The PDK used here is ASAP7 with modified .lib files: the timing, capacitance and power values were changed, while the .lef, .gds and wire RC files are unchanged. All results below are for the modified .lib, and differ from what the original PDK gives.

File: config.mk
export PLATFORM = asap7
export DESIGN_NAME = keypad_scanner
export DESIGN_NICKNAME = d
export VERILOG_FILES = /design/src/rtl/keypad_pkg.sv /design/src/rtl/key_debounce_fsm.sv /design/src/rtl/keypad_scanner.sv
export SDC_FILE = /design/constraint.sdc
export NUM_CORES = 1
export LEC_CHECK = 0
export BUFFER_PORTS_ARGS = -buffer_cell BUFx4_ASAP7_75t_R
export CAP_MARGIN = 10
export CORE_MARGIN = 1
export CORE_UTILIZATION = 58
export CORNER = WC
export DETAILED_ROUTE_END_ITERATION = 6
export HOLD_SLACK_MARGIN = 5.0
export MAX_ROUTING_LAYER = M5
export PLACE_DENSITY_LB_ADDON = 0.1
export SLEW_MARGIN = 25
export SYNTH_ARGS = -nofsm -noshare
export SYNTH_HDL_FRONTEND = slang
export SYNTH_SLANG_ARGS = --single-unit
export WC_NLDM_LIB_FILES = /design/modified/asap7sc7p5t_AO_RVT_SS_nldm_211120.lib /design/modified/asap7sc7p5t_INVBUF_RVT_SS_nldm_220122.lib /design/modified/asap7sc7p5t_OA_RVT_SS_nldm_211120.lib /design/modified/asap7sc7p5t_SIMPLE_RVT_SS_nldm_211120.lib /design/modified/asap7sc7p5t_SEQ_RVT_SS_nldm_220123.lib
File: constraint.sdc
# times in ps, capacitances in fF
create_clock -name sys_clk -period 2520 [get_ports sys_clk]
set_input_delay 252 -clock sys_clk [delete_from_list [all_inputs] [get_ports sys_clk]]
set_output_delay 252 -clock sys_clk [all_outputs]
set_load 5 [all_outputs]
File: src/rtl/keypad_pkg.sv
// Shared types and constants for the 4x4 keypad front end: matrix size,
// debounce FSM states, per-scan classification and key legends.
package keypad_pkg;

    localparam int ROWS = 4;
    localparam int COLS = 4;

    typedef enum logic [1:0] {
        ST_IDLE,
        ST_CONFIRM,
        ST_PRESSED,
        ST_RELEASE
    } key_state_t;

    typedef enum logic [1:0] {
        SCAN_NONE,
        SCAN_SINGLE,
        SCAN_MULTI
    } scan_result_t;

    // Key code is {row[1:0], col[1:0]}; legends as wired on the calculator panel.
    localparam logic [3:0] KEY_D0    = 4'h0;
    localparam logic [3:0] KEY_D1    = 4'h1;
    localparam logic [3:0] KEY_D2    = 4'h2;
    localparam logic [3:0] KEY_D3    = 4'h3;
    localparam logic [3:0] KEY_D4    = 4'h4;
    localparam logic [3:0] KEY_D5    = 4'h5;
    localparam logic [3:0] KEY_D6    = 4'h6;
    localparam logic [3:0] KEY_D7    = 4'h7;
    localparam logic [3:0] KEY_D8    = 4'h8;
    localparam logic [3:0] KEY_D9    = 4'h9;
    localparam logic [3:0] KEY_LOAD  = 4'hA;
    localparam logic [3:0] KEY_SUM   = 4'hB;
    localparam logic [3:0] KEY_CLR   = 4'hC;
    localparam logic [3:0] KEY_SPARE = 4'hD;

    function automatic scan_result_t scan_classify(input logic [ROWS*COLS-1:0] hits);
        int unsigned n;
        n = $countones(hits);
        if (n == 0)
            return SCAN_NONE;
        else if (n == 1)
            return SCAN_SINGLE;
        else
            return SCAN_MULTI;
    endfunction

endpackage

File: src/rtl/key_debounce_fsm.sv
// Debounce / acceptance FSM, stepped once per completed keypad scan.
// Produces the held key code, a one-cycle acceptance strobe and a held flag.
module key_debounce_fsm
    import keypad_pkg::*;
#(
    parameter int DEBOUNCE_SCANS = 4
) (
    input  logic         clk,
    input  logic         srst,
    input  logic         scan_done,
    input  scan_result_t scan_result,
    input  logic [3:0]   scan_code,
    output logic [3:0]   key_code,
    output logic         key_valid,
    output logic         key_held
);

    localparam int CNT_W = $clog2(DEBOUNCE_SCANS + 1);
    localparam logic [CNT_W-1:0] CNT_LAST = CNT_W'(DEBOUNCE_SCANS - 1);
    localparam logic [CNT_W-1:0] CNT_ONE  = CNT_W'(1);

    key_state_t       state_reg, state_next;
    logic [CNT_W-1:0] cnt_reg, cnt_next;
    logic [3:0]       cand_reg, cand_next;
    logic [3:0]       code_reg, code_next;
    logic             valid_reg, valid_next;
    logic             held_reg, held_next;

    always_ff @(posedge clk) begin
        if (srst) begin
            state_reg <= ST_IDLE;
            cnt_reg   <= '0;
            cand_reg  <= '0;
            code_reg  <= '0;
            valid_reg <= 1'b0;
            held_reg  <= 1'b0;
        end else begin
            state_reg <= state_next;
            cnt_reg   <= cnt_next;
            cand_reg  <= cand_next;
            code_reg  <= code_next;
            valid_reg <= valid_next;
            held_reg  <= held_next;
        end
    end

    // The counter only ever increments below CNT_LAST, so it saturates by construction.
    always_comb begin
        state_next = state_reg;
        cnt_next   = cnt_reg;
        cand_next  = cand_reg;
        code_next  = code_reg;
        valid_next = 1'b0;
        held_next  = held_reg;
        if (scan_done) begin
            case (state_reg)
                ST_IDLE: begin
                    if (scan_result == SCAN_SINGLE) begin
                        state_next = ST_CONFIRM;
                        cand_next  = scan_code;
                        cnt_next   = CNT_ONE;
                    end
                end
                ST_CONFIRM: begin
                    if (scan_result == SCAN_SINGLE) begin
                        if (scan_code != cand_reg) begin
                            cand_next = scan_code;
                            cnt_next  = CNT_ONE;
                        end else if (cnt_reg >= CNT_LAST) begin
                            state_next = ST_PRESSED;
                            code_next  = cand_reg;
                            valid_next = 1'b1;
                            held_next  = 1'b1;
                            cnt_next   = '0;
                        end else begin
                            cnt_next = cnt_reg + CNT_ONE;
                        end
                    end else begin
                        state_next = ST_IDLE;
                        cnt_next   = '0;
                    end
                end
                ST_PRESSED: begin
                    if (scan_result == SCAN_NONE) begin
                        state_next = ST_RELEASE;
                        cnt_next   = CNT_ONE;
                    end
                end
                ST_RELEASE: begin
                    if (scan_result != SCAN_NONE) begin
                        // Re-contact or rollover: stay down silently.
                        state_next = ST_PRESSED;
                        cnt_next   = '0;
                    end else if (cnt_reg >= CNT_LAST) begin
                        state_next = ST_IDLE;
                        held_next  = 1'b0;
                        cnt_next   = '0;
                    end else begin
                        cnt_next = cnt_reg + CNT_ONE;
                    end
                end
                default: begin
                    state_next = ST_IDLE;
                    cnt_next   = '0;
                    held_next  = 1'b0;
                end
            endcase
        end
    end

    assign key_code  = code_reg;
    assign key_valid = valid_reg;
    assign key_held  = held_reg;

endmodule

File: src/rtl/keypad_scanner.sv
// 4x4 matrix keypad scanner: rotates an active-low column drive, samples the
// synchronized rows at the end of each slot and hands full-scan results to the debouncer.
module keypad_scanner
    import keypad_pkg::*;
#(
    parameter int SCAN_DIV       = 1000,
    parameter int DEBOUNCE_SCANS = 4
) (
    input  logic       sys_clk,
    input  logic       sys_rst,
    output logic [3:0] col_n,
    input  logic [3:0] row_n,
    output logic [3:0] key_code,
    output logic       key_valid,
    output logic       key_held
);

    localparam int SLOT_W = $clog2(SCAN_DIV);
    localparam logic [SLOT_W-1:0] SLOT_LAST = SLOT_W'(SCAN_DIV - 1);

    logic [3:0]            row_meta_reg, row_sync_reg;
    logic [SLOT_W-1:0]     slot_reg, slot_next;
    logic [1:0]            col_idx_reg, col_idx_next;
    logic [ROWS*COLS-1:0]  acc_reg, acc_next;
    logic [ROWS*COLS-1:0]  sample_bits, merged;
    logic                  slot_last, scan_done;
    scan_result_t          scan_result;
    logic [3:0]            scan_code;

    always_ff @(posedge sys_clk) begin
        if (sys_rst) begin
            row_meta_reg <= '1;
            row_sync_reg <= '1;
            slot_reg     <= '0;
            col_idx_reg  <= '0;
            acc_reg      <= '0;
        end else begin
            row_meta_reg <= row_n;
            row_sync_reg <= row_meta_reg;
            slot_reg     <= slot_next;
            col_idx_reg  <= col_idx_next;
            acc_reg      <= acc_next;
        end
    end

    assign slot_last    = (slot_reg == SLOT_LAST);
    assign scan_done    = slot_last && (col_idx_reg == 2'd3);
    assign slot_next    = slot_last ? '0 : slot_reg + SLOT_W'(1);
    assign col_idx_next = slot_last ? col_idx_reg + 2'd1 : col_idx_reg;
    assign col_n        = ~(4'b0001 << col_idx_reg);

    // Accumulator bit index equals the key code {row, col}.
    genvar gi;
    generate
        for (gi = 0; gi < ROWS*COLS; gi++) begin : g_sample
            assign sample_bits[gi] = (col_idx_reg == 2'(gi % COLS)) && !row_sync_reg[gi / COLS];
        end
    endgenerate

    assign merged   = acc_reg | (slot_last ? sample_bits : '0);
    assign acc_next = scan_done ? '0 : merged;

    always_comb begin
        scan_code = '0;
        for (int i = 0; i < ROWS*COLS; i++) begin
            if (merged[i])
                scan_code = 4'(i);
        end
    end

    assign scan_result = scan_classify(merged);

    key_debounce_fsm #(
        .DEBOUNCE_SCANS(DEBOUNCE_SCANS)
    ) u_debounce (
        .clk        (sys_clk),
        .srst       (sys_rst),
        .scan_done  (scan_done),
        .scan_result(scan_result),
        .scan_code  (scan_code),
        .key_code   (key_code),
        .key_valid  (key_valid),
        .key_held   (key_held)
    );

endmodule

File: asap7_excerpts/config.mk
# Excerpt of asap7/config.mk
# The design's config.mk overrides what is set with ?=.
export DONT_USE_CELLS          = *x1p*_ASAP7* *xp*_ASAP7*
export DONT_USE_CELLS          += SDF* ICG*
export MIN_ROUTING_LAYER       ?= M2
export MIN_CLK_ROUTING_LAYER   ?= M4
export MAX_ROUTING_LAYER       ?= M7
File: asap7_excerpts/tech.lef
# Excerpt of asap7/lef/asap7_tech_1x_201209.lef
LAYER M1
  TYPE ROUTING ;
  DIRECTION VERTICAL ;
  PITCH 0.036 ;
  WIDTH 0.018 ;
END M1
LAYER M2
  TYPE ROUTING ;
  DIRECTION HORIZONTAL ;
  WIDTH 0.018 ;
  PITCH 0.045 0.036 ;
END M2
LAYER M3
  TYPE ROUTING ;
  DIRECTION VERTICAL ;
  PITCH 0.036 ;
  WIDTH 0.018 ;
END M3
LAYER M4
  TYPE ROUTING ;
  DIRECTION HORIZONTAL ;
  PITCH 0.048 ;
  WIDTH 0.024 ;
END M4
LAYER M5
  TYPE ROUTING ;
  DIRECTION VERTICAL ;
  PITCH 0.048 ;
  WIDTH 0.024 ;
END M5
LAYER M6
  TYPE ROUTING ;
  DIRECTION HORIZONTAL ;
  PITCH 0.064 ;
  WIDTH 0.032 ;
END M6
LAYER M7
  TYPE ROUTING ;
  DIRECTION VERTICAL ;
  PITCH 0.064 ;
  WIDTH 0.032 ;
  TYPE ROUTING ;
  DIRECTION VERTICAL ;
END M7
# Excerpt of asap7/lef/asap7sc7p5t_28_R_1x_220121a.lef
SITE asap7sc7p5t
  CLASS CORE ;
  SIZE 0.054 BY 0.270 ;
END asap7sc7p5t
File: asap7_excerpts/setRC.tcl
# Excerpt of asap7/setRC.tcl
# kohm/um and fF/um, for estimates until the routed wires are extracted.
set_layer_rc -layer M2 -resistance 4.62311E-02 -capacitance 1.84542E-01
set_layer_rc -layer M3 -resistance 3.63251E-02 -capacitance 1.53955E-01
set_layer_rc -layer M4 -resistance 2.03083E-02 -capacitance 1.89434E-01
set_layer_rc -layer M5 -resistance 1.93005E-02 -capacitance 1.71593E-01
set_layer_rc -layer M6 -resistance 1.18619E-02 -capacitance 1.76146E-01
set_layer_rc -layer M7 -resistance 1.25311E-02 -capacitance 1.47030E-01
set_wire_rc -signal -resistance 3.23151E-02 -capacitance 1.73323E-01
set_wire_rc -clock -resistance 5.13971E-02 -capacitance 1.44549E-01
File: asap7_excerpts/modified/cells.lib
/* modified .lib: these are not the original PDK's values */
/* An excerpt, not the whole library; the values are the modified ones that the flow read. It holds,
   for a selection of cell families, the type with the most instances after synthesis (run 1). It
   also covers part of the worst setup path after layout (run 1). Delay tables are given for some
   arcs of that path, cut to the rows and columns near its slews and loads. Where several tables fit
   an arc's edges, the slowest sets its delay; tables that set no delay on this path are left out.
   Further tables are examples, with their first few index points only. All files have the units and
   conditions of the first. Everything else is left out. */
/* /design/modified/asap7sc7p5t_AO_RVT_SS_nldm_211120.lib (modified) */
library (asap7sc7p5t_AO_RVT_SS_nldm_211120) {
  delay_model : table_lookup;
  capacitive_load_unit (1,ff);
  leakage_power_unit : "1pW";
  time_unit : "1ps";
  voltage_unit : "1V";
  nom_voltage : 0.63;
  lu_table_template (delay_template_7x7_x1) {
    variable_1 : input_net_transition;
    variable_2 : total_output_net_capacitance;
  }
  cell (AO21x1_ASAP7_75t_R) {
    area : 0.08748;
    leakage_power () {
      value : 1436.01;
    }
    pin (Y) {
      direction : output;
      function : "(A1 * A2) + (B)";
      max_capacitance : 46.08;
      timing () {
        related_pin : "A2";
        timing_sense : positive_unate;
        timing_type : combinational;
        cell_rise (delay_template_7x7_x1) {
          index_1 ("20, 40, 80, 160");
          index_2 ("2.88, 5.76, 11.52");
          values ( \
            "38.3398, 54.4663, 86.5603", \
            "43.2231, 59.452, 91.5692", \
            "49.9982, 66.4384, 98.6032", \
            "59.6142, 76.0098, 108.297" \
          );
        }
      }
    }
    pin (A1) {
      direction : input;
      capacitance : 0.715163;
    }
    pin (A2) {
      direction : input;
      capacitance : 0.73427;
    }
    pin (B) {
      direction : input;
      capacitance : 0.735506;
    }
  }
}
/* /design/modified/asap7sc7p5t_INVBUF_RVT_SS_nldm_220122.lib (modified) */
library (asap7sc7p5t_INVBUF_RVT_SS_nldm_211120) {
  lu_table_template (delay_template_7x7_x1) {
    variable_1 : input_net_transition;
    variable_2 : total_output_net_capacitance;
  }
  power_lut_template (power_template_7x7_x1) {
    variable_1 : input_transition_time;
    variable_2 : total_output_net_capacitance;
  }
  cell (BUFx2_ASAP7_75t_R) {
    area : 0.0729;
    leakage_power () {
      value : 1131.54;
    }
    pin (Y) {
      direction : output;
      function : "A";
      max_capacitance : 92.16;
      timing () {
        related_pin : "A";
        timing_sense : positive_unate;
        timing_type : combinational;
        cell_rise (delay_template_7x7_x1) {
          index_1 ("5, 10, 20");
          index_2 ("1.44, 2.88");
          values ( \
            "24.163, 29.4078", \
            "26.0412, 31.3093", \
            "29.598, 34.8187" \
          );
        }
      }
    }
    pin (A) {
      direction : input;
      capacitance : 0.73949;
    }
  }
  cell (INVx1_ASAP7_75t_R) {
    area : 0.04374;
    leakage_power () {
      value : 388.937;
    }
    pin (Y) {
      direction : output;
      function : "!A";
      max_capacitance : 46.08;
      timing () {
        related_pin : "A";
        timing_sense : negative_unate;
        timing_type : combinational;
        cell_rise (delay_template_7x7_x1) {
          index_1 ("40, 80, 160, 320");
          index_2 ("0.72, 1.44, 2.88, 5.76");
          values ( \
            "16.7392, 22.2657, 30.6318, 45.9378", \
            "22.1858, 29.8812, 41.4369, 58.547", \
            "29.0585, 39.7246, 55.8711, 79.8633", \
            "37.7828, 52.4588, 74.3736, 108.166" \
          );
        }
      }
      internal_power () {
        related_pin : "A";
        rise_power (power_template_7x7_x1) {
          index_1 ("5, 10, 20");
          index_2 ("0.72, 1.44");
          values ( \
            "0.166828, 0.169404", \
            "0.162059, 0.16573", \
            "0.156595, 0.159133" \
          );
        }
      }
    }
    pin (A) {
      direction : input;
      capacitance : 0.654006;
    }
  }
}
/* /design/modified/asap7sc7p5t_OA_RVT_SS_nldm_211120.lib (modified) */
library (asap7sc7p5t_OA_RVT_SS_nldm_211120) {
  lu_table_template (delay_template_7x7_x1) {
    variable_1 : input_net_transition;
    variable_2 : total_output_net_capacitance;
  }
  cell (OA21x2_ASAP7_75t_R) {
    area : 0.10206;
    leakage_power () {
      value : 1796.89;
    }
    pin (Y) {
      direction : output;
      function : "(A1 * B) + (A2 * B)";
      max_capacitance : 92.16;
      timing () {
        related_pin : "A1";
        timing_sense : positive_unate;
        timing_type : combinational;
        cell_rise (delay_template_7x7_x1) {
          index_1 ("5, 10");
          index_2 ("1.44, 2.88, 5.76");
          values ( \
            "20.5342, 24.4797, 31.3661", \
            "21.5753, 25.5262, 32.4149" \
          );
        }
      }
    }
    pin (A1) {
      direction : input;
      capacitance : 0.507875;
    }
    pin (A2) {
      direction : input;
      capacitance : 0.537495;
    }
    pin (B) {
      direction : input;
      capacitance : 0.526292;
    }
  }
}
/* /design/modified/asap7sc7p5t_SIMPLE_RVT_SS_nldm_211120.lib (modified) */
library (asap7sc7p5t_SIMPLE_RVT_SS_nldm_211120) {
  lu_table_template (delay_template_7x7_x1) {
    variable_1 : input_net_transition;
    variable_2 : total_output_net_capacitance;
  }
  power_lut_template (power_template_7x7_x1) {
    variable_1 : input_transition_time;
    variable_2 : total_output_net_capacitance;
  }
  cell (AND3x1_ASAP7_75t_R) {
    area : 0.08748;
    leakage_power () {
      value : 1040.38;
    }
    pin (Y) {
      direction : output;
      function : "(A * B * C)";
      max_capacitance : 46.08;
      timing () {
        related_pin : "C";
        timing_sense : positive_unate;
        timing_type : combinational;
        cell_rise (delay_template_7x7_x1) {
          index_1 ("10, 20, 40, 80, 160");
          index_2 ("1.44, 2.88, 5.76, 11.52");
          values ( \
            "37.1498, 46.3719, 63.4404, 96.7455", \
            "38.9956, 48.2139, 65.2944, 98.6085", \
            "42.414, 51.6134, 68.696, 102.017", \
            "48.0593, 57.5052, 74.7689, 108.119", \
            "56.7095, 66.3389, 83.7428, 117.435" \
          );
        }
      }
    }
    pin (A) {
      direction : input;
      capacitance : 0.576101;
    }
    pin (B) {
      direction : input;
      capacitance : 0.53669;
    }
    pin (C) {
      direction : input;
      capacitance : 0.53586;
    }
  }
  cell (FAx1_ASAP7_75t_R) {
    area : 0.20412;
    leakage_power () {
      value : 1638.22;
    }
    pin (CON) {
      direction : output;
      function : "(!A * !B) + (!A * !CI) + (!B * !CI)";
      max_capacitance : 46.08;
      timing () {
        related_pin : "CI";
        timing_sense : negative_unate;
        timing_type : combinational;
        when : "(!A * B)";
        cell_rise (delay_template_7x7_x1) {
          index_1 ("20, 40, 80");
          index_2 ("2.88, 5.76");
          values ( \
            "32.5041, 52.4324", \
            "35.8485, 55.7032", \
            "42.545, 62.5887" \
          );
        }
      }
    }
    pin (SN) {
      direction : output;
      function : "(A * B * !CI) + (A * !B * CI) + (!A * B * CI) + (!A * !B * !CI)";
      max_capacitance : 46.08;
    }
    pin (A) {
      direction : input;
      capacitance : 2.40443;
    }
    pin (B) {
      direction : input;
      capacitance : 2.63087;
    }
    pin (CI) {
      direction : input;
      capacitance : 1.99642;
    }
  }
  cell (NAND2x1_ASAP7_75t_R) {
    area : 0.08748;
    leakage_power () {
      value : 1030.1;
    }
    pin (Y) {
      direction : output;
      function : "(!A) + (!B)";
      max_capacitance : 46.08;
      timing () {
        related_pin : "A";
        timing_sense : negative_unate;
        timing_type : combinational;
        cell_fall (delay_template_7x7_x1) {
          index_1 ("20, 40, 80, 160");
          index_2 ("0.72, 1.44, 2.88");
          values ( \
            "9.54376, 11.7691, 15.9292", \
            "11.9121, 14.5792, 19.311", \
            "15.1617, 18.6848, 24.4927", \
            "18.7652, 23.8144, 31.6649" \
          );
        }
      }
      internal_power () {
        related_pin : "B";
        rise_power (power_template_7x7_x1) {
          index_1 ("5, 10");
          index_2 ("0.72, 1.44, 2.88");
          values ( \
            "0.216768, 0.223548, 0.22848", \
            "0.207865, 0.216355, 0.222235" \
          );
        }
      }
    }
    pin (A) {
      direction : input;
      capacitance : 0.961895;
    }
    pin (B) {
      direction : input;
      capacitance : 0.961422;
    }
  }
  cell (NOR2x1_ASAP7_75t_R) {
    area : 0.08748;
    leakage_power () {
      value : 865.619;
    }
    pin (Y) {
      direction : output;
      function : "(!A * !B)";
      max_capacitance : 46.08;
      timing () {
        related_pin : "B";
        timing_sense : negative_unate;
        timing_type : combinational;
        cell_rise (delay_template_7x7_x1) {
          index_1 ("40, 80");
          index_2 ("0.72, 1.44");
          values ( \
            "13.1156, 17.1916", \
            "16.2664, 21.6273" \
          );
        }
      }
    }
    pin (A) {
      direction : input;
      capacitance : 0.911999;
    }
    pin (B) {
      direction : input;
      capacitance : 0.926984;
    }
  }
  cell (OR3x1_ASAP7_75t_R) {
    area : 0.08748;
    leakage_power () {
      value : 805.166;
    }
    pin (Y) {
      direction : output;
      function : "(A) + (B) + (C)";
      max_capacitance : 46.08;
      timing () {
        related_pin : "A";
        timing_sense : positive_unate;
        timing_type : combinational;
        cell_rise (delay_template_7x7_x1) {
          index_1 ("5, 10, 20");
          index_2 ("0.72, 1.44, 2.88");
          values ( \
            "18.4808, 23.1626, 32.134", \
            "20.1562, 24.861, 33.8747", \
            "23.4973, 28.1772, 37.0884" \
          );
        }
      }
    }
    pin (A) {
      direction : input;
      capacitance : 0.543687;
    }
    pin (B) {
      direction : input;
      capacitance : 0.505794;
    }
    pin (C) {
      direction : input;
      capacitance : 0.50631;
    }
  }
  cell (XOR2x2_ASAP7_75t_R) {
    area : 0.16038;
    leakage_power () {
      value : 2567.39;
    }
    pin (Y) {
      direction : output;
      function : "(A * !B) + (!A * B)";
      max_capacitance : 92.16;
      timing () {
        related_pin : "A";
        timing_sense : positive_unate;
        timing_type : combinational;
        when : "!B";
        cell_rise (delay_template_7x7_x1) {
          index_1 ("5, 10, 20");
          index_2 ("1.44, 2.88");
          values ( \
            "24.9454, 29.5561", \
            "26.0453, 30.6462", \
            "27.9401, 32.5409" \
          );
        }
      }
    }
    pin (A) {
      direction : input;
      capacitance : 1.13532;
    }
    pin (B) {
      direction : input;
      capacitance : 1.20755;
    }
  }
}
/* /design/modified/asap7sc7p5t_SEQ_RVT_SS_nldm_220123.lib (modified) */
library (asap7sc7p5t_SEQ_RVT_SS_nldm_220123) {
  lu_table_template (delay_template_7x7) {
    variable_1 : input_net_transition;
    variable_2 : total_output_net_capacitance;
  }
  power_lut_template (passive_power_template_7x1) {
    variable_1 : input_transition_time;
  }
  cell (DFFHQNx1_ASAP7_75t_R) {
    area : 0.2916;
    leakage_power () {
      value : 1983.39;
    }
    pin (QN) {
      direction : output;
      function : "IQN";
      max_capacitance : 46.08;
      timing () {
        related_pin : "CLK";
        timing_sense : non_unate;
        timing_type : rising_edge;
        cell_fall (delay_template_7x7) {
          index_1 ("80, 160");
          index_2 ("2.88, 5.76, 11.52");
          values ( \
            "104.159, 121.688, 150.398", \
            "117.884, 135.415, 164.157" \
          );
        }
      }
    }
    pin (CLK) {
      direction : input;
      capacitance : 0.598495;
      internal_power () {
        when : "(!D * !QN)";
        fall_power (passive_power_template_7x1) {
          index_1 ("5, 10");
          values ( \
            "0.487406, 0.485135" \
          );
        }
      }
    }
    pin (D) {
      direction : input;
      capacitance : 0.703133;
    }
    ff (IQN,IQNN) {
      clocked_on : "CLK";
      next_state : "!D";
    }
  }
}
Results with the modified .lib:
Cells and area after synthesis (run 1), for the excerpt's cell types
Instances and area: INVx1 (number 52, total area 2.274 sq um); DFFHQNx1 (number 50, total area 14.580 sq um); NAND2x1 (number 26, total area 2.274 sq um); OR3x1 (number 24, total area 2.100 sq um); AND3x1 (number 22, total area 1.925 sq um); NOR2x1 (number 22, total area 1.925 sq um); OA21x2 (number 15, total area 1.531 sq um); AO21x1 (number 15, total area 1.312 sq um); BUFx2 (number 11, total area 0.802 sq um); FAx1 (number 10, total area 2.041 sq um); XOR2x2 (number 6, total area 0.962 sq um); types not in the excerpt (25) (number 139, total area 16.738 sq um); all cells (number 392, total area 48.464 sq um).

Worst setup path after layout (run 1), arc by arc
Loads are pin plus wire capacitance. Wire resistance can move a delay away from a plain table lookup.

Path type: register to register. Clock arrival at the launching flip-flop: 101.6 ps.

Arc by arc: DFFHQNx1 (timing arc CLK -> QN, transitions rise -> fall, wire delay to the input 0.0 ps, input slew 91.7 ps, output load 4.54 fF, arc delay 116.1 ps); NOR2x1 (timing arc B -> Y, transitions fall -> rise, wire delay to the input 0.1 ps, input slew 67.7 ps, output load 0.96 fF, arc delay 16.9 ps); AND5x2 (timing arc E -> Y, transitions rise -> rise, wire delay to the input 0.1 ps, input slew 21.9 ps, output load 12.37 fF, arc delay 90.1 ps); AND3x1 (timing arc C -> Y, transitions rise -> rise, wire delay to the input 2.0 ps, input slew 94.1 ps, output load 5.28 fF, arc delay 73.1 ps); AO21x1 (timing arc A2 -> Y, transitions rise -> rise, wire delay to the input 0.5 ps, input slew 78.2 ps, output load 3.35 fF, arc delay 52.3 ps); INVx1 (timing arc A -> Y, transitions rise -> fall, wire delay to the input 0.2 ps, input slew 49.0 ps, output load 4.20 fF, arc delay 34.2 ps); FAx1 (timing arc CI -> CON, transitions fall -> rise, wire delay to the input 0.4 ps, input slew 43.7 ps, output load 4.76 fF, arc delay 49.3 ps); FAx1 (timing arc CON -> SN, transitions rise -> fall, wire delay to the input 0.0 ps, input slew 89.4 ps, output load 2.09 fF, arc delay 26.1 ps); FAx1 (timing arc CI -> SN, transitions fall -> fall, wire delay to the input 0.1 ps, input slew 56.7 ps, output load 2.03 fF, arc delay 59.8 ps); FAx1 (timing arc CI -> SN, transitions fall -> fall, wire delay to the input 0.1 ps, input slew 55.3 ps, output load 2.07 fF, arc delay 60.1 ps); FAx1 (timing arc CI -> CON, transitions fall -> rise, wire delay to the input 0.1 ps, input slew 56.1 ps, output load 4.24 fF, arc delay 47.7 ps); FAx1 (timing arc CON -> SN, transitions rise -> fall, wire delay to the input 0.0 ps, input slew 82.4 ps, output load 3.06 fF, arc delay 29.8 ps); INVx1 (timing arc A -> Y, transitions fall -> rise, wire delay to the input 0.4 ps, input slew 80.5 ps, output load 4.50 fF, arc delay 51.0 ps); NAND2x1 (timing arc A -> Y, transitions rise -> fall, wire delay to the input 0.3 ps, input slew 68.5 ps, output load 2.51 fF, arc delay 21.5 ps); FAx1 (timing arc A -> CON, transitions fall -> rise, wire delay to the input 0.2 ps, input slew 27.4 ps, output load 3.57 fF, arc delay 38.9 ps); FAx1 (timing arc CON -> SN, transitions rise -> fall, wire delay to the input 0.0 ps, input slew 71.9 ps, output load 1.43 fF, arc delay 20.6 ps); INVx1 (timing arc A -> Y, transitions fall -> rise, wire delay to the input 0.1 ps, input slew 40.1 ps, output load 1.22 fF, arc delay 20.6 ps); AND2x2 (timing arc B -> Y, transitions rise -> rise, wire delay to the input 0.1 ps, input slew 23.8 ps, output load 1.87 fF, arc delay 32.1 ps); AND3x1 (timing arc C -> Y, transitions rise -> rise, wire delay to the input 0.1 ps, input slew 20.6 ps, output load 1.66 fF, arc delay 40.4 ps); AND3x1 (timing arc C -> Y, transitions rise -> rise, wire delay to the input 0.2 ps, input slew 29.9 ps, output load 2.19 fF, arc delay 45.4 ps); AND3x1 (timing arc B -> Y, transitions rise -> rise, wire delay to the input 0.3 ps, input slew 37.3 ps, output load 2.48 fF, arc delay 49.1 ps); AND5x1 (timing arc E -> Y, transitions rise -> rise, wire delay to the input 0.2 ps, input slew 41.5 ps, output load 0.87 fF, arc delay 59.6 ps); AO21x2 (timing arc B -> Y, transitions rise -> rise, wire delay to the input 0.1 ps, input slew 25.5 ps, output load 0.79 fF, arc delay 23.6 ps).

Arrival time: 1165.8 ps. Data required time: 2601.4 ps. Slack: 1435.6 ps.

Results with the modified .lib:
==> reports/metrics.yaml, run 1 <==
synth_xor_area_share_pct: 3.640
cts_num_sinks: 50
crit_type: "flop to flop"
cts_setup_buffers: 0
crit_start: "slot_reg[6]$_SDFF_PP0_"
synth_simple_gate_area_share_pct: 35.32
reg2reg_to: "u_debounce.key_code[0]$_SDFFE_PP0P_"
ys_warn_count: 1
synth_compound_area_share_pct: 19.37
period_share_pct: 43.03
largest_reg_flops: 16
clkLatencyLatePin_ps: 102
startpoint_type: "flop"
drc: 0
grt_util_m2_pct: 20.32
die_area_um2: 124.1
cts-root-buf: "BUFx2"
antennaDiodeCount: 0
hold_class: "flop to flop"
chipWidth_um: 11.14
gp_congestion: 0.6076
postCtsHoldBufs: 0
dp_hpwl_um: 683.5
die_h_um: 11.14
synth_comb_area_leader: "simple AND/OR/NAND/NOR gates"
syn-mean-instance-area_um2: 0.1236
ys_top_cells_by_area: "DFFHQNx1 (30%), INVx1 (4.7%), NAND2x1 (4.7%), OR3x1 (4.3%), FAx1 (4.2%)"
synth_fa_ha_area_share_pct: 4.212
ys_ff_latch: 50
p_leak_nw: 488.4
synthCells: 392
ioPinCount: 16
hold_end: "row_sync_reg[1]$_SDFF_PP1_"
routedWlPerCell_um: 1.887
clock_path_buffers: 2
grt_max_degree: 24
grtUsagem3_pct: 19.91
min_from: "row_meta_reg[1]$_SDFF_PP1_"
drive_gt1_share_pct: 24.94
port_buffers: 15
timing.rr.start: "slot_reg[6]$_SDFF_PP0_"
final_common_cell: "INVx1"
hold_violations: 0
netlist_area_um2: 48.46
fmax_mhz: 922.2
synth_nets: 408
ff2ff_path_depth: 19
synth_top_area_share_pct: 30.08
grt_pass1_vias: 3179
cp_max_fo: 13
worstSetupEndpointType: "flop"
finClkSkew_ps: 14.70
grt_overflow: 0
htreeDepth: 2
slew_headroom_pct: 58.26
vdd_drop_max_v: 0.0002393
finalWirelength_um: 881
period_needed_ps: 1084
layout_common_cells: "INVx1 (53), DFFHQNx1 (50), NAND2x1 (26), OR3x1 (24)"
clkTransAtPathRegs_ps: 92
yosys.area.top_type: "DFFHQNx1"
arrival_ps: 1166
power_density_mw_per_mm2: 653.6
area_growth_syn_to_layout_pct: 6.047
tns_ps: 0
grt.m4_usage_pct: 1.633
cts_tree: "done"
outcome: "completed"
num_vias: 3399
cts_buffers: 5
track_usage_pct: 11.74
first_pass_iters: 3
final_nets: 416
max_cap_violations: 0
post_cts_resized: 0
maxSlewViolCount: 0
top_usage_layer: "M2"
setup_violations: 0
reg2reg_slack_ps: 1436
drt-initial-drc-count: 117
placementRows: 33
grt_pass1_wl_um: 1459
required_ps: 2601
routed_via_density: 7.278
detail-route-antenna-nets: 0
coreArea_um2: 80.83
synth_cell_type_count: 36
synth-seq-area-share_pct: 30.08
rsz0062_at_grt: "no"
worst-slew-pin-transition_ps: 133.6
power_mw: 0.03359
start_util_pct: 59.96
holdPathStages: 1
## routing by layer
layer	wire (µm)	part of all wire, %
M4	58	6.6
M5	10	1.1
M3	469	53
M6	0	0
M7	0	0
M2	343	39
## synth_stat cells
| library cell | n |
|---|---|
| XOR2x2 | 6 |
| AO21x1 | 15 |
| OA31x2 | 4 |
| NOR3x1 | 8 |
| OA22x2 | 1 |
| XNOR2x2 | 5 |
| OR3x1 | 24 |
| AND4x2 | 1 |
| AO21x2 | 3 |
| OAI21x1 | 7 |
| OR4x1 | 11 |
| INVx1 | 52 |
| OA211x2 | 9 |
| OA21x2 | 15 |
| AND2x2 | 18 |
| NOR2x1 | 22 |
| BUFx2 | 11 |
| AOI211x1 | 7 |
| AND5x2 | 1 |
| FAx1 | 10 |
| BUFx6f | 1 |
| AOI221x1 | 1 |
| BUFx3 | 4 |
| OR5x1 | 5 |
| AND3x1 | 22 |
| DFFHQNx1 | 50 |
| AOI21x1 | 9 |
| AND4x1 | 18 |
| AO32x1 | 3 |
| AO31x2 | 1 |
| OR2x2 | 11 |
| NAND2x1 | 26 |
| AND3x2 | 1 |
| NAND3x1 | 2 |
| AND5x1 | 6 |
| AO221x1 | 2 |
## power by group
group | leakage, nW | switching (mW) | internal [mW]
logic | 400 | 0.000586 | 0.000740
registers | 83.4 | 0.000277 | 0.0201
clock network | 4.77 | 0.00780 | 0.00356
## kinds of logic (layout without fill, tap and decap cells)
kind of cell    Yosys count  in the layout
fa+ha+maj                10             10
buf+inv                  68             77
simple gates            176            176
xor+xnor                 11             11
compound gates           77             77
flops                    50             50
## how the worst max path moves through the flow
stage	endpoint	slack, ps	cells after the start
2_1_floorplan	u_debounce.cnt_reg[1]$_SDFFE_PP0P_	1485	20
3_3_place_gp	u_debounce.key_code[0]$_SDFFE_PP0P_	1466	19
3_5_place_dp	u_debounce.key_code[0]$_SDFFE_PP0P_	1459	19
4_1_cts	u_debounce.key_code[0]$_SDFFE_PP0P_	1442	19
5_1_grt	u_debounce.key_code[0]$_SDFFE_PP0P_	1385	19
6_report	u_debounce.key_code[0]$_SDFFE_PP0P_	1436	19
## stage by stage
step	setup slack [ps]	area, µm²	instances	hold slack [ps]	utilization (%)
after floorplan	1485	48.46	392	57.99	-
after global placement	1466	50.62	457	58.31	62.63
after detailed placement	1459	50.62	457	58.34	62.63
after CTS	1442	51.22	465	56.41	63.37
after global routing	1385	51.39	467	58.47	63.58
final	1436	51.39	467	56.35	63.58
## worst max-delay path, cell delays in order (launching register included)
cell      delay [ps]
DFFHQNx1         116
NOR2x1            17
AND5x2            90
AND3x1            73
AO21x1            52
INVx1             34
FAx1              75
FAx1              60
FAx1              60
FAx1              78
INVx1             51
NAND2x1           22
FAx1              60
INVx1             21
AND2x2            32
AND3x1            40
AND3x1            45
AND3x1            49
AND5x1            60
AO21x2            24
## area by class of cell
class,count,area (µm²)
fill,459,29.44
sequential,50,14.58
timing repair buffer,17,1.706
clock inverter,3,0.2333
clock buffer,5,0.3645
tap,66,1.925
inverter,52,2.274
multi-input combinational,274,30.31
Power figures use the tool's default switching activity.
==> run 2, diff against run 1 <==
--- a/config.mk
+++ b/config.mk
@@ -8,7 +8,7 @@
 export BUFFER_PORTS_ARGS = -buffer_cell BUFx4_ASAP7_75t_R
 export CAP_MARGIN = 10
 export CORE_MARGIN = 1
-export CORE_UTILIZATION = 58
+export CORE_UTILIZATION = 56
 export CORNER = WC
 export DETAILED_ROUTE_END_ITERATION = 6
 export HOLD_SLACK_MARGIN = 5.0
==> constraint.sdc (replaced) <==
# times in ps, capacitances in fF
create_clock -name sys_clk -period 895 [get_ports sys_clk]
set_input_delay 89.5 -clock sys_clk [delete_from_list [all_inputs] [get_ports sys_clk]]
set_output_delay 89.5 -clock sys_clk [all_outputs]
set_load 5 [all_outputs]
Results with the modified .lib:
==> reports/metrics.yaml, run 2 (synthesis gave the netlist of run 1 again) <==
area_growth_syn_to_layout_pct: 19.04  # was 6.047%
start_util_pct: 57.17  # was 59.96%
period_needed_ps: 941.0  # was 1084 ps
path_buf_inv: 2  # was 3
share_comb_of_total_power_pct: 5.5  # was 5.1%
p_leak_nw: 583.5  # was 488.4 nW
fmax_mhz: 1063  # was 922.2 MHz
detail-route-antenna-nets: 0  # unchanged
path_cells: "OR2x2 > OR5x1 > OR3x1 > OA21x2 > FAx1 > FAx1 > FAx1 > FAx1 > INVx1 > NAND2x1 > FAx1 > INVx1 > AND2x2 > AND3x1 > AND3x1 > AND3x2 > AND5x1 > AO21x2"  # was NOR2x1 > AND5x2 > AND3x1 > AO21x1 > INVx1 > FAx1 > FAx1 > FAx1 > FAx1 > INVx1 > NAND2x1 > FAx1 > INVx1 > AND2x2 > AND3x1 > AND3x1 > AND3x1 > AND5x1 > AO21x2
cp_top_family: "simple AND/OR/NAND/NOR gates"  # unchanged
slew_headroom_pct: 56.70  # was 58.26%
slowest_delay_ps: 102  # was 116 ps
grt_overflow: 0  # unchanged
max_cap_violations: 0  # unchanged
period_share_pct: 105.1  # was 43.03%
hold_violations: 0  # unchanged
tns_ps: -439.7  # was 0 ps
violations: "negative setup slack"
finalWirelength_um: 935  # was 881 µm
ioPinCount: 16  # unchanged
coreArea_um2: 84.77  # was 80.83 µm²
die_h_um: 11.30  # was 11.14 µm
num_vias: 3622  # was 3399
grt_max_degree: 24  # unchanged
antennaDiodeCount: 0  # unchanged
drc: 0  # unchanged
cts_num_sinks: 50  # unchanged
hold_class: "input port to flop"  # was flop to flop
multiInputGateArea_um2: 30.69  # was 30.31 µm²
startpoint_type: "flop"  # unchanged
routed_via_density: 6.683  # was 7.278
gp_congestion: 0.6118  # was 0.6076
power_density_mw_per_mm2: 1673  # was 653.6 mW/mm²
wl_m4_um: 50  # was 58 µm
seq_area_um2: 14.58  # unchanged
largest_reg_flops: 16  # unchanged
drt-initial-drc-count: 74  # was 117
grt_pass1_vias: 3508  # was 3179
clock_path_buffers: 2  # unchanged
crit_slowest_cell: "DFFHQNx1"  # unchanged
final_common_cell: "BUFx2"  # was INVx1
seq_power_share_pct: 59.3  # was 61.1%
crit_top_cell: "FAx1"  # unchanged
min_from: "row_n[3]"  # was row_meta_reg[1]$_SDFF_PP1_
fillers: 469  # was 459
maxSlewViolCount: 0  # unchanged
routedWlPerCell_um: 1.725  # was 1.887 µm
wl_m3_um: 508  # was 469 µm
first_pass_iters: 4  # was 3
final_nets: 489  # was 416
placementRows: 34  # was 33
rsz0062_at_grt: "yes"  # was no
clkLatencyLatePin_ps: 103  # was 102 ps
worst-slew-pin-transition_ps: 138.6  # was 133.6 ps
setup_violations: 14  # was 0
crit_type: "flop to flop"  # unchanged
htreeDepth: 2  # unchanged
timing.rr.start: "slot_reg[9]$_SDFF_PP0_"  # was slot_reg[6]$_SDFF_PP0_
clockPowerShare_pct: 35.1  # was 33.8%
outcome: "complete, but fails checks"  # was completed
chipWidth_um: 11.30  # was 11.14 µm
swShare_pct: 26.43  # was 25.77%
worstSetupEndpointType: "flop"  # unchanged
layout_common_cells: "BUFx2 (67), INVx1 (50), DFFHQNx1 (50), NAND2x1 (26), OR3x1 (24)"  # was INVx1 (53), DFFHQNx1 (50), NAND2x1 (26), OR3x1 (24)
cp_max_fo: 4  # was 13
required_ps: 978  # was 2601 ps
cts_buffers: 5  # unchanged
m2Wirelength_um: 365  # was 343 µm
crit_start: "slot_reg[9]$_SDFF_PP0_"  # was slot_reg[6]$_SDFF_PP0_
cts-root-buf: "BUFx2"  # unchanged
p_switching_mw: 0.02551  # was 0.008657 mW
track_usage_pct: 12.30  # was 11.74%
holdWs_ps: 19.93  # was 56.35 ps
p_int_mw: 0.07043  # was 0.02444 mW
dp_hpwl_um: 777.5  # was 683.5 µm
layout_setup_ws_ps: -46.05  # was 1436 ps
arrival_ps: 1024  # was 1166 ps
finClkSkew_ps: 14.47  # was 14.70 ps
drive_gt1_share_pct: 37.97  # was 24.94%
vdd_drop_max_v: 0.0006483  # was 0.0002393 V
die_area_um2: 127.7  # was 124.1 µm²
fin_area_um2: 57.69  # was 51.39 µm²
clkTransAtPathRegs_ps: 96  # was 92 ps
place_area_um2: 56.05  # was 50.62 µm²
port_buffers: 15  # unchanged
grt_pass1_wl_um: 1556  # was 1459 µm
cts_tree: "done"  # unchanged
==> run 2: final timing paths <==
check             slack [ps]  depth (start not counted)                                  end
hold / removal            20                          2           row_meta_reg[3]$_SDFF_PP1_
hold reg to reg           56                          1           row_sync_reg[3]$_SDFF_PP1_
setup reg to reg         -46                         18  u_debounce.key_code[3]$_SDFFE_PP0P_
setup / recovery         -46                         18  u_debounce.key_code[3]$_SDFFE_PP0P_
==> run 2: power by group through the flow <==
stage               registers [mW]  logic, mW  clock network, mW
global route                0.0574    0.00549             0.0354
detailed placement          0.0594    0.00502                  0
finish                      0.0573    0.00532             0.0339
CTS                         0.0573    0.00504             0.0339
floorplan                   0.0596    0.00304                  0
global placement            0.0594    0.00501                  0
==> run 2: metal layers <==
layer,vias up,part of all wire (%),GRT usage (%)
M7,-,0,-
M6,0,0,-
M5,0,1.2,1.408
M4,16,5.3,1.647
M3,110,54,21.50
M2,1983,39,20.66
M1,1513,-,-
==> run 2: per-stage QoR <==
stage | instances | worst slack, ps | total power [mW] | utilization (%)
2_1_floorplan | 392 | -128.5 | 0.06264 | -
3_3_place_gp | 526 | -27.75 | 0.06437 | 66.12
3_5_place_dp | 526 | -36.94 | 0.06439 | 66.12
4_1_cts | 538 | -55.88 | 0.09625 | 67.54
5_1_grt | 542 | -82.91 | 0.09833 | 68.06
6_report | 542 | -46.05 | 0.09653 | 68.06
==> run 2: worst reg2reg max path: cells and delay by family (launching register included) <==
kind                       cells  stage delay [ps]
and+or+nand+nor                9              425
adders and majority gates      5              289
DFF                            1              102
AOI/OAI and AO/OA              2               57
buffers and inverters          2               49
==> run 2: timing repair <==
action | in CTS | in global routing
pin swaps | 10 | 8
hold endpoints to repair | 0 | 0
setup buffers | 5 | 2
hold buffers | 0 | 0
resized for setup | 3 | 2
setup endpoints to repair | 13 | 14
==> run 2: final cells by class <==
class                      count  share of cell area, %
sequential                    50                  25.27
multi-input combinational    274                  53.20
tap                           68                  3.437
clock buffer                   5                 0.6318
clock inverter                 3                 0.8592
inverter                      52                  3.993
timing repair buffer          90                  12.61
==> run 3, diff against run 2 <==
--- a/config.mk
+++ b/config.mk
@@ -5,10 +5,11 @@
 export SDC_FILE = /design/constraint.sdc
 export NUM_CORES = 1
 export LEC_CHECK = 0
+export ABC_AREA = 1
 export BUFFER_PORTS_ARGS = -buffer_cell BUFx4_ASAP7_75t_R
 export CAP_MARGIN = 10
 export CORE_MARGIN = 1
-export CORE_UTILIZATION = 56
+export CORE_UTILIZATION = 58
 export CORNER = WC
 export DETAILED_ROUTE_END_ITERATION = 6
 export HOLD_SLACK_MARGIN = 5.0
==> constraint.sdc (replaced) <==
# times in ps, capacitances in fF
create_clock -name sys_clk -period 1040 [get_ports sys_clk]
set_input_delay 104 -clock sys_clk [delete_from_list [all_inputs] [get_ports sys_clk]]
set_output_delay 104 -clock sys_clk [all_outputs]
set_load 5 [all_outputs]
Results with the modified .lib:
==> reports/metrics.yaml, run 3 <==
path_buf_inv: 6  # was 2
crit_slowest_cell: "DFFHQNx1"  # unchanged
die_area_um2: 115.3  # was 127.7 µm²
path_cells: "NAND3x1 > NOR2x1 > NAND2x2 > OA21x2 > INVx1 > FAx1 > FAx1 > INVx1 > FAx1 > FAx1 > INVx1 > NAND2x2 > FAx1 > INVx1 > AND3x1 > INVx1 > NOR2x1 > INVx1 > NAND2x1 > NAND2x1 > NOR2x1 > AND4x1 > OAI21x1 > AOI21x1"  # was OR2x2 > OR5x1 > OR3x1 > OA21x2 > FAx1 > FAx1 > FAx1 > FAx1 > INVx1 > NAND2x1 > FAx1 > INVx1 > AND2x2 > AND3x1 > AND3x1 > AND3x2 > AND5x1 > AO21x2
tns_ps: 0  # was -439.7 ps
drive_gt1_share_pct: 26.63  # was 37.97%
cts_buffers: 5  # unchanged
crit_cells: 24  # was 18
synthCells: 369  # was 392
synth_nets: 385  # was 408
layout_common_cells: "INVx1 (65), NOR2x1 (59), DFFHQNx1 (50), NAND2x1 (30), OA21x2 (25)"  # was BUFx2 (67), INVx1 (50), DFFHQNx1 (50), NAND2x1 (26), OR3x1 (24)
maxSlewViolCount: 0  # unchanged
dp_hpwl_um: 514.5  # was 777.5 µm
cp_top_family: "adder cells"  # was simple AND/OR/NAND/NOR gates
outcome: "completed"  # was complete, but fails checks
post_cts_resized: 0  # was 3
final_common_cell: "INVx1"  # was BUFx2
reg2reg_slack_ps: 188  # was -46 ps
yosysMostFrequentCell: "INVx1"  # unchanged
setup_violations: 0  # was 14
fmax_mhz: 1174  # was 1063 MHz
share_comb_of_total_power_pct: 4.7  # was 5.5%
cts_tree: "done"  # unchanged
crit_top_cell: "INVx1"  # was FAx1
first_pass_iters: 3  # was 4
clockPowerShare_pct: 37.7  # was 35.1%
ys_top_cells_by_area: "DFFHQNx1 (33%), NOR2x1 (12%), INVx1 (6.5%), NAND2x1 (5.9%), OAI21x1 (5.8%)"  # was DFFHQNx1 (30%), INVx1 (4.7%), NAND2x1 (4.7%), OR3x1 (4.3%), FAx1 (4.2%)
cp-endpoint: "u_debounce.cnt_reg[1]$_SDFFE_PP0P_"  # was u_debounce.key_code[3]$_SDFFE_PP0P_
antennaDiodeCount: 0  # unchanged
synthArstFlopShare_pct: 0  # unchanged
vdd_drop_max_v: 0.0006107  # was 0.0006483 V
hold_violations: 0  # unchanged
final_nets: 398  # was 489
finalWirelength_um: 646  # was 935 µm
worst-slew-pin-transition_ps: 218.9  # was 138.6 ps
seq_power_share_pct: 57.6  # was 59.3%
clkTransAtPathRegs_ps: 92  # was 96 ps
gp_congestion: 0.6297  # was 0.6118
ioPinCount: 16  # unchanged
m2Wirelength_um: 276  # was 365 µm
htreeDepth: 2  # unchanged
chipWidth_um: 10.74  # was 11.30 µm
area_growth_syn_to_layout_pct: 7.867  # was 19.04%
netlist_area_um2: 44.29  # was 48.46 µm²
coreArea_um2: 75.12  # was 84.77 µm²
reg2reg_to: "u_debounce.cnt_reg[1]$_SDFFE_PP0P_"  # was u_debounce.key_code[3]$_SDFFE_PP0P_
routed_via_density: 6.058  # was 6.683
synth-seq-area-share_pct: 32.92  # was 30.08%
die_h_um: 10.74  # was 11.30 µm
fillers: 421  # was 469
period_share_pct: 81.90  # was 105.1%
cts_setup_buffers: 0  # was 5
slowest_delay_ps: 124  # was 102 ps
max_cap_violations: 0  # unchanged
synth_compound_area_share_pct: 14.91  # was 19.37%
largest_reg_flops: 16  # unchanged
p_leak_nw: 445.2  # was 583.5 nW
power_density_mw_per_mm2: 1792  # was 1673 mW/mm²
grt_pass1_vias: 2593  # was 3508
p_int_mw: 0.06359  # was 0.07043 mW
startpoint_type: "flop"  # unchanged
rsz0062_at_grt: "no"  # was yes
synthFlopType: "DFFHQNx1"  # unchanged
crit_type: "flop to flop"  # unchanged
synth_simple_gate_area_share_pct: 33.77  # was 35.32%
hold_class: "input port to flop"  # unchanged
cts_num_sinks: 50  # unchanged
ff2ff_path_depth: 24  # was 18
finClkSkew_ps: 12.46  # was 14.47 ps
synth_xor_area_share_pct: 2.897  # was 3.640%
postCtsHoldBufs: 0  # unchanged
power_mw: 0.08563  # was 0.09653 mW
drc: 0  # unchanged
arrival_ps: 931  # was 1024 ps
swShare_pct: 25.22  # was 26.43%
clkLatencyLatePin_ps: 101  # was 103 ps
start_util_pct: 58.97  # was 57.17%
synth_fa_ha_area_share_pct: 4.905  # was 4.212%
clock_path_buffers: 2  # unchanged
wl_m3_um: 321  # was 508 µm
synth_cell_type_count: 31  # was 36
yosys.area.top_type: "DFFHQNx1"  # unchanged
grt_overflow: 0  # unchanged
ys_ff_latch: 50  # unchanged
slew_headroom_pct: 31.60  # was 56.70%
drt-initial-drc-count: 40  # was 74
grt_pass1_wl_um: 1108  # was 1556 µm
synthTopCellsByCount: "INVx1 (66), NOR2x1 (59), DFFHQNx1 (50), NAND2x1 (30), OA21x2 (25)"  # was INVx1 (52), DFFHQNx1 (50), NAND2x1 (26), OR3x1 (24)
wl_m4_um: 35  # was 50 µm
num_vias: 2708  # was 3622
p_switching_mw: 0.02160  # was 0.02551 mW
worstSetupEndpointType: "flop"  # unchanged
timing.rr.start: "slot_reg[3]$_SDFF_PP0_"  # was slot_reg[9]$_SDFF_PP0_
synth_comb_area_leader: "simple AND/OR/NAND/NOR gates"  # unchanged
detail-route-antenna-nets: 0  # unchanged
grt_max_degree: 18  # was 24
ys_warn_count: 1  # unchanged
cp_max_fo: 7  # was 4
crit_start: "slot_reg[3]$_SDFF_PP0_"  # was slot_reg[9]$_SDFF_PP0_
cts-root-buf: "BUFx2"  # unchanged
port_buffers: 15  # unchanged
period_needed_ps: 851.8  # was 941.0 ps
placementRows: 32  # was 34
required_ps: 1119  # was 978 ps
track_usage_pct: 9.713  # was 12.30%
routedWlPerCell_um: 1.445  # was 1.725 µm
synth_top_area_share_pct: 32.92  # was 30.08%
syn-mean-instance-area_um2: 0.1200  # was 0.1236 µm²
==> run 3: cell count changes after synthesis, sizes merged, moves of 11 or more <==
| cell | before | now |
|---|---|---|
| OR4 | 11 | 0 |
| OAI21 | 7 | 22 |
| INV | 52 | 79 |
| OR3 | 24 | 6 |
| AO21 | 18 | 5 |
| AND4 | 19 | 1 |
| NOR2 | 22 | 72 |
==> run 3: power by group through the flow <==
stage	Sequential, mW	Clock, mW	Combinational [mW]
3_3_place_gp	0.0512	0	0.00405
6_report	0.0494	0.0323	0.00400
4_1_cts	0.0494	0.0328	0.00403
2_1_floorplan	0.0511	0	0.00321
5_1_grt	0.0495	0.0342	0.00417
3_5_place_dp	0.0512	0	0.00402
==> run 3: per-layer routing <==
| metal | GRT usage, % | part of all wire (%) |
|---|---|---|
| M7 | - | 0 |
| M3 | 15.23 | 50 |
| M6 | - | 0 |
| M2 | 17.54 | 43 |
| M4 | 1.722 | 5.4 |
| M5 | 1.714 | 2.0 |
==> run 3: cells by family after synthesis <==
family / Yosys count
AO/OA/AOI/OAI: 61
XOR/XNOR: 8
adder cells (fa/ha/maj): 11
buffers and inverters: 88
flip-flops: 50
AND/OR/NAND/NOR: 151
==> run 3: per-stage QoR <==
| step | utilization [%] | std cells | worst slack [ps] | area (µm²) | hold WS, ps |
|---|---|---|---|---|---|
| 6_report | 63.61 | 447 | 188.2 | 47.78 | 18.17 |
| 5_1_grt | 63.61 | 447 | 154.5 | 47.78 | 10.92 |
| 2_1_floorplan | - | 369 | 246.9 | 44.29 | 57.99 |
| 3_3_place_gp | 62.31 | 439 | 215.3 | 46.80 | 58.30 |
| 3_5_place_dp | 62.33 | 439 | 206.1 | 46.82 | 58.93 |
| 4_1_cts | 63.61 | 447 | 183.1 | 47.78 | 15.31 |
==> run 3: worst register-to-register path, stage by stage (launching register included) <==
cell and delay, ps:
DFFHQNx1 124, NAND3x1 37, NOR2x1 25, NAND2x2 22
OA21x2 30, INVx1 23, FAx1 58, FAx1 42
INVx1 25, FAx1 58, FAx1 70, INVx1 27
NAND2x2 15, FAx1 45, INVx1 16, AND3x1 37
INVx1 14, NOR2x1 20, INVx1 25, NAND2x1 16
NAND2x1 9, NOR2x1 16, AND4x1 44, OAI21x1 15
AOI21x1 16
==> run 3: final cells by class <==
class | count | area, µm² | share of cell area [%]
multi-input cells | 231 | 25.02 | 52.36
flip-flops and latches | 50 | 14.58 | 30.52
inverters | 79 | 3.820 | 7.995
well taps | 64 | 1.866 | 3.906
repair buffers | 15 | 1.531 | 3.204
clock buffers | 6 | 0.5395 | 1.129
clock inverters | 2 | 0.4228 | 0.8850
==> run 3: worst min-delay path by stage <==
stage / from / slack, ps / cells after the start / endpoint
2_1_floorplan: row_meta_reg[0]$_SDFF_PP1_ / 58 / 1 / row_sync_reg[0]$_SDFF_PP1_
3_3_place_gp: row_meta_reg[2]$_SDFF_PP1_ / 58 / 1 / row_sync_reg[2]$_SDFF_PP1_
3_5_place_dp: row_meta_reg[2]$_SDFF_PP1_ / 59 / 1 / row_sync_reg[2]$_SDFF_PP1_
4_1_cts: row_n[1] / 15 / 3 / row_meta_reg[1]$_SDFF_PP1_
5_1_grt: row_n[3] / 11 / 3 / row_meta_reg[3]$_SDFF_PP1_
6_report: row_n[1] / 18 / 3 / row_meta_reg[1]$_SDFF_PP1_
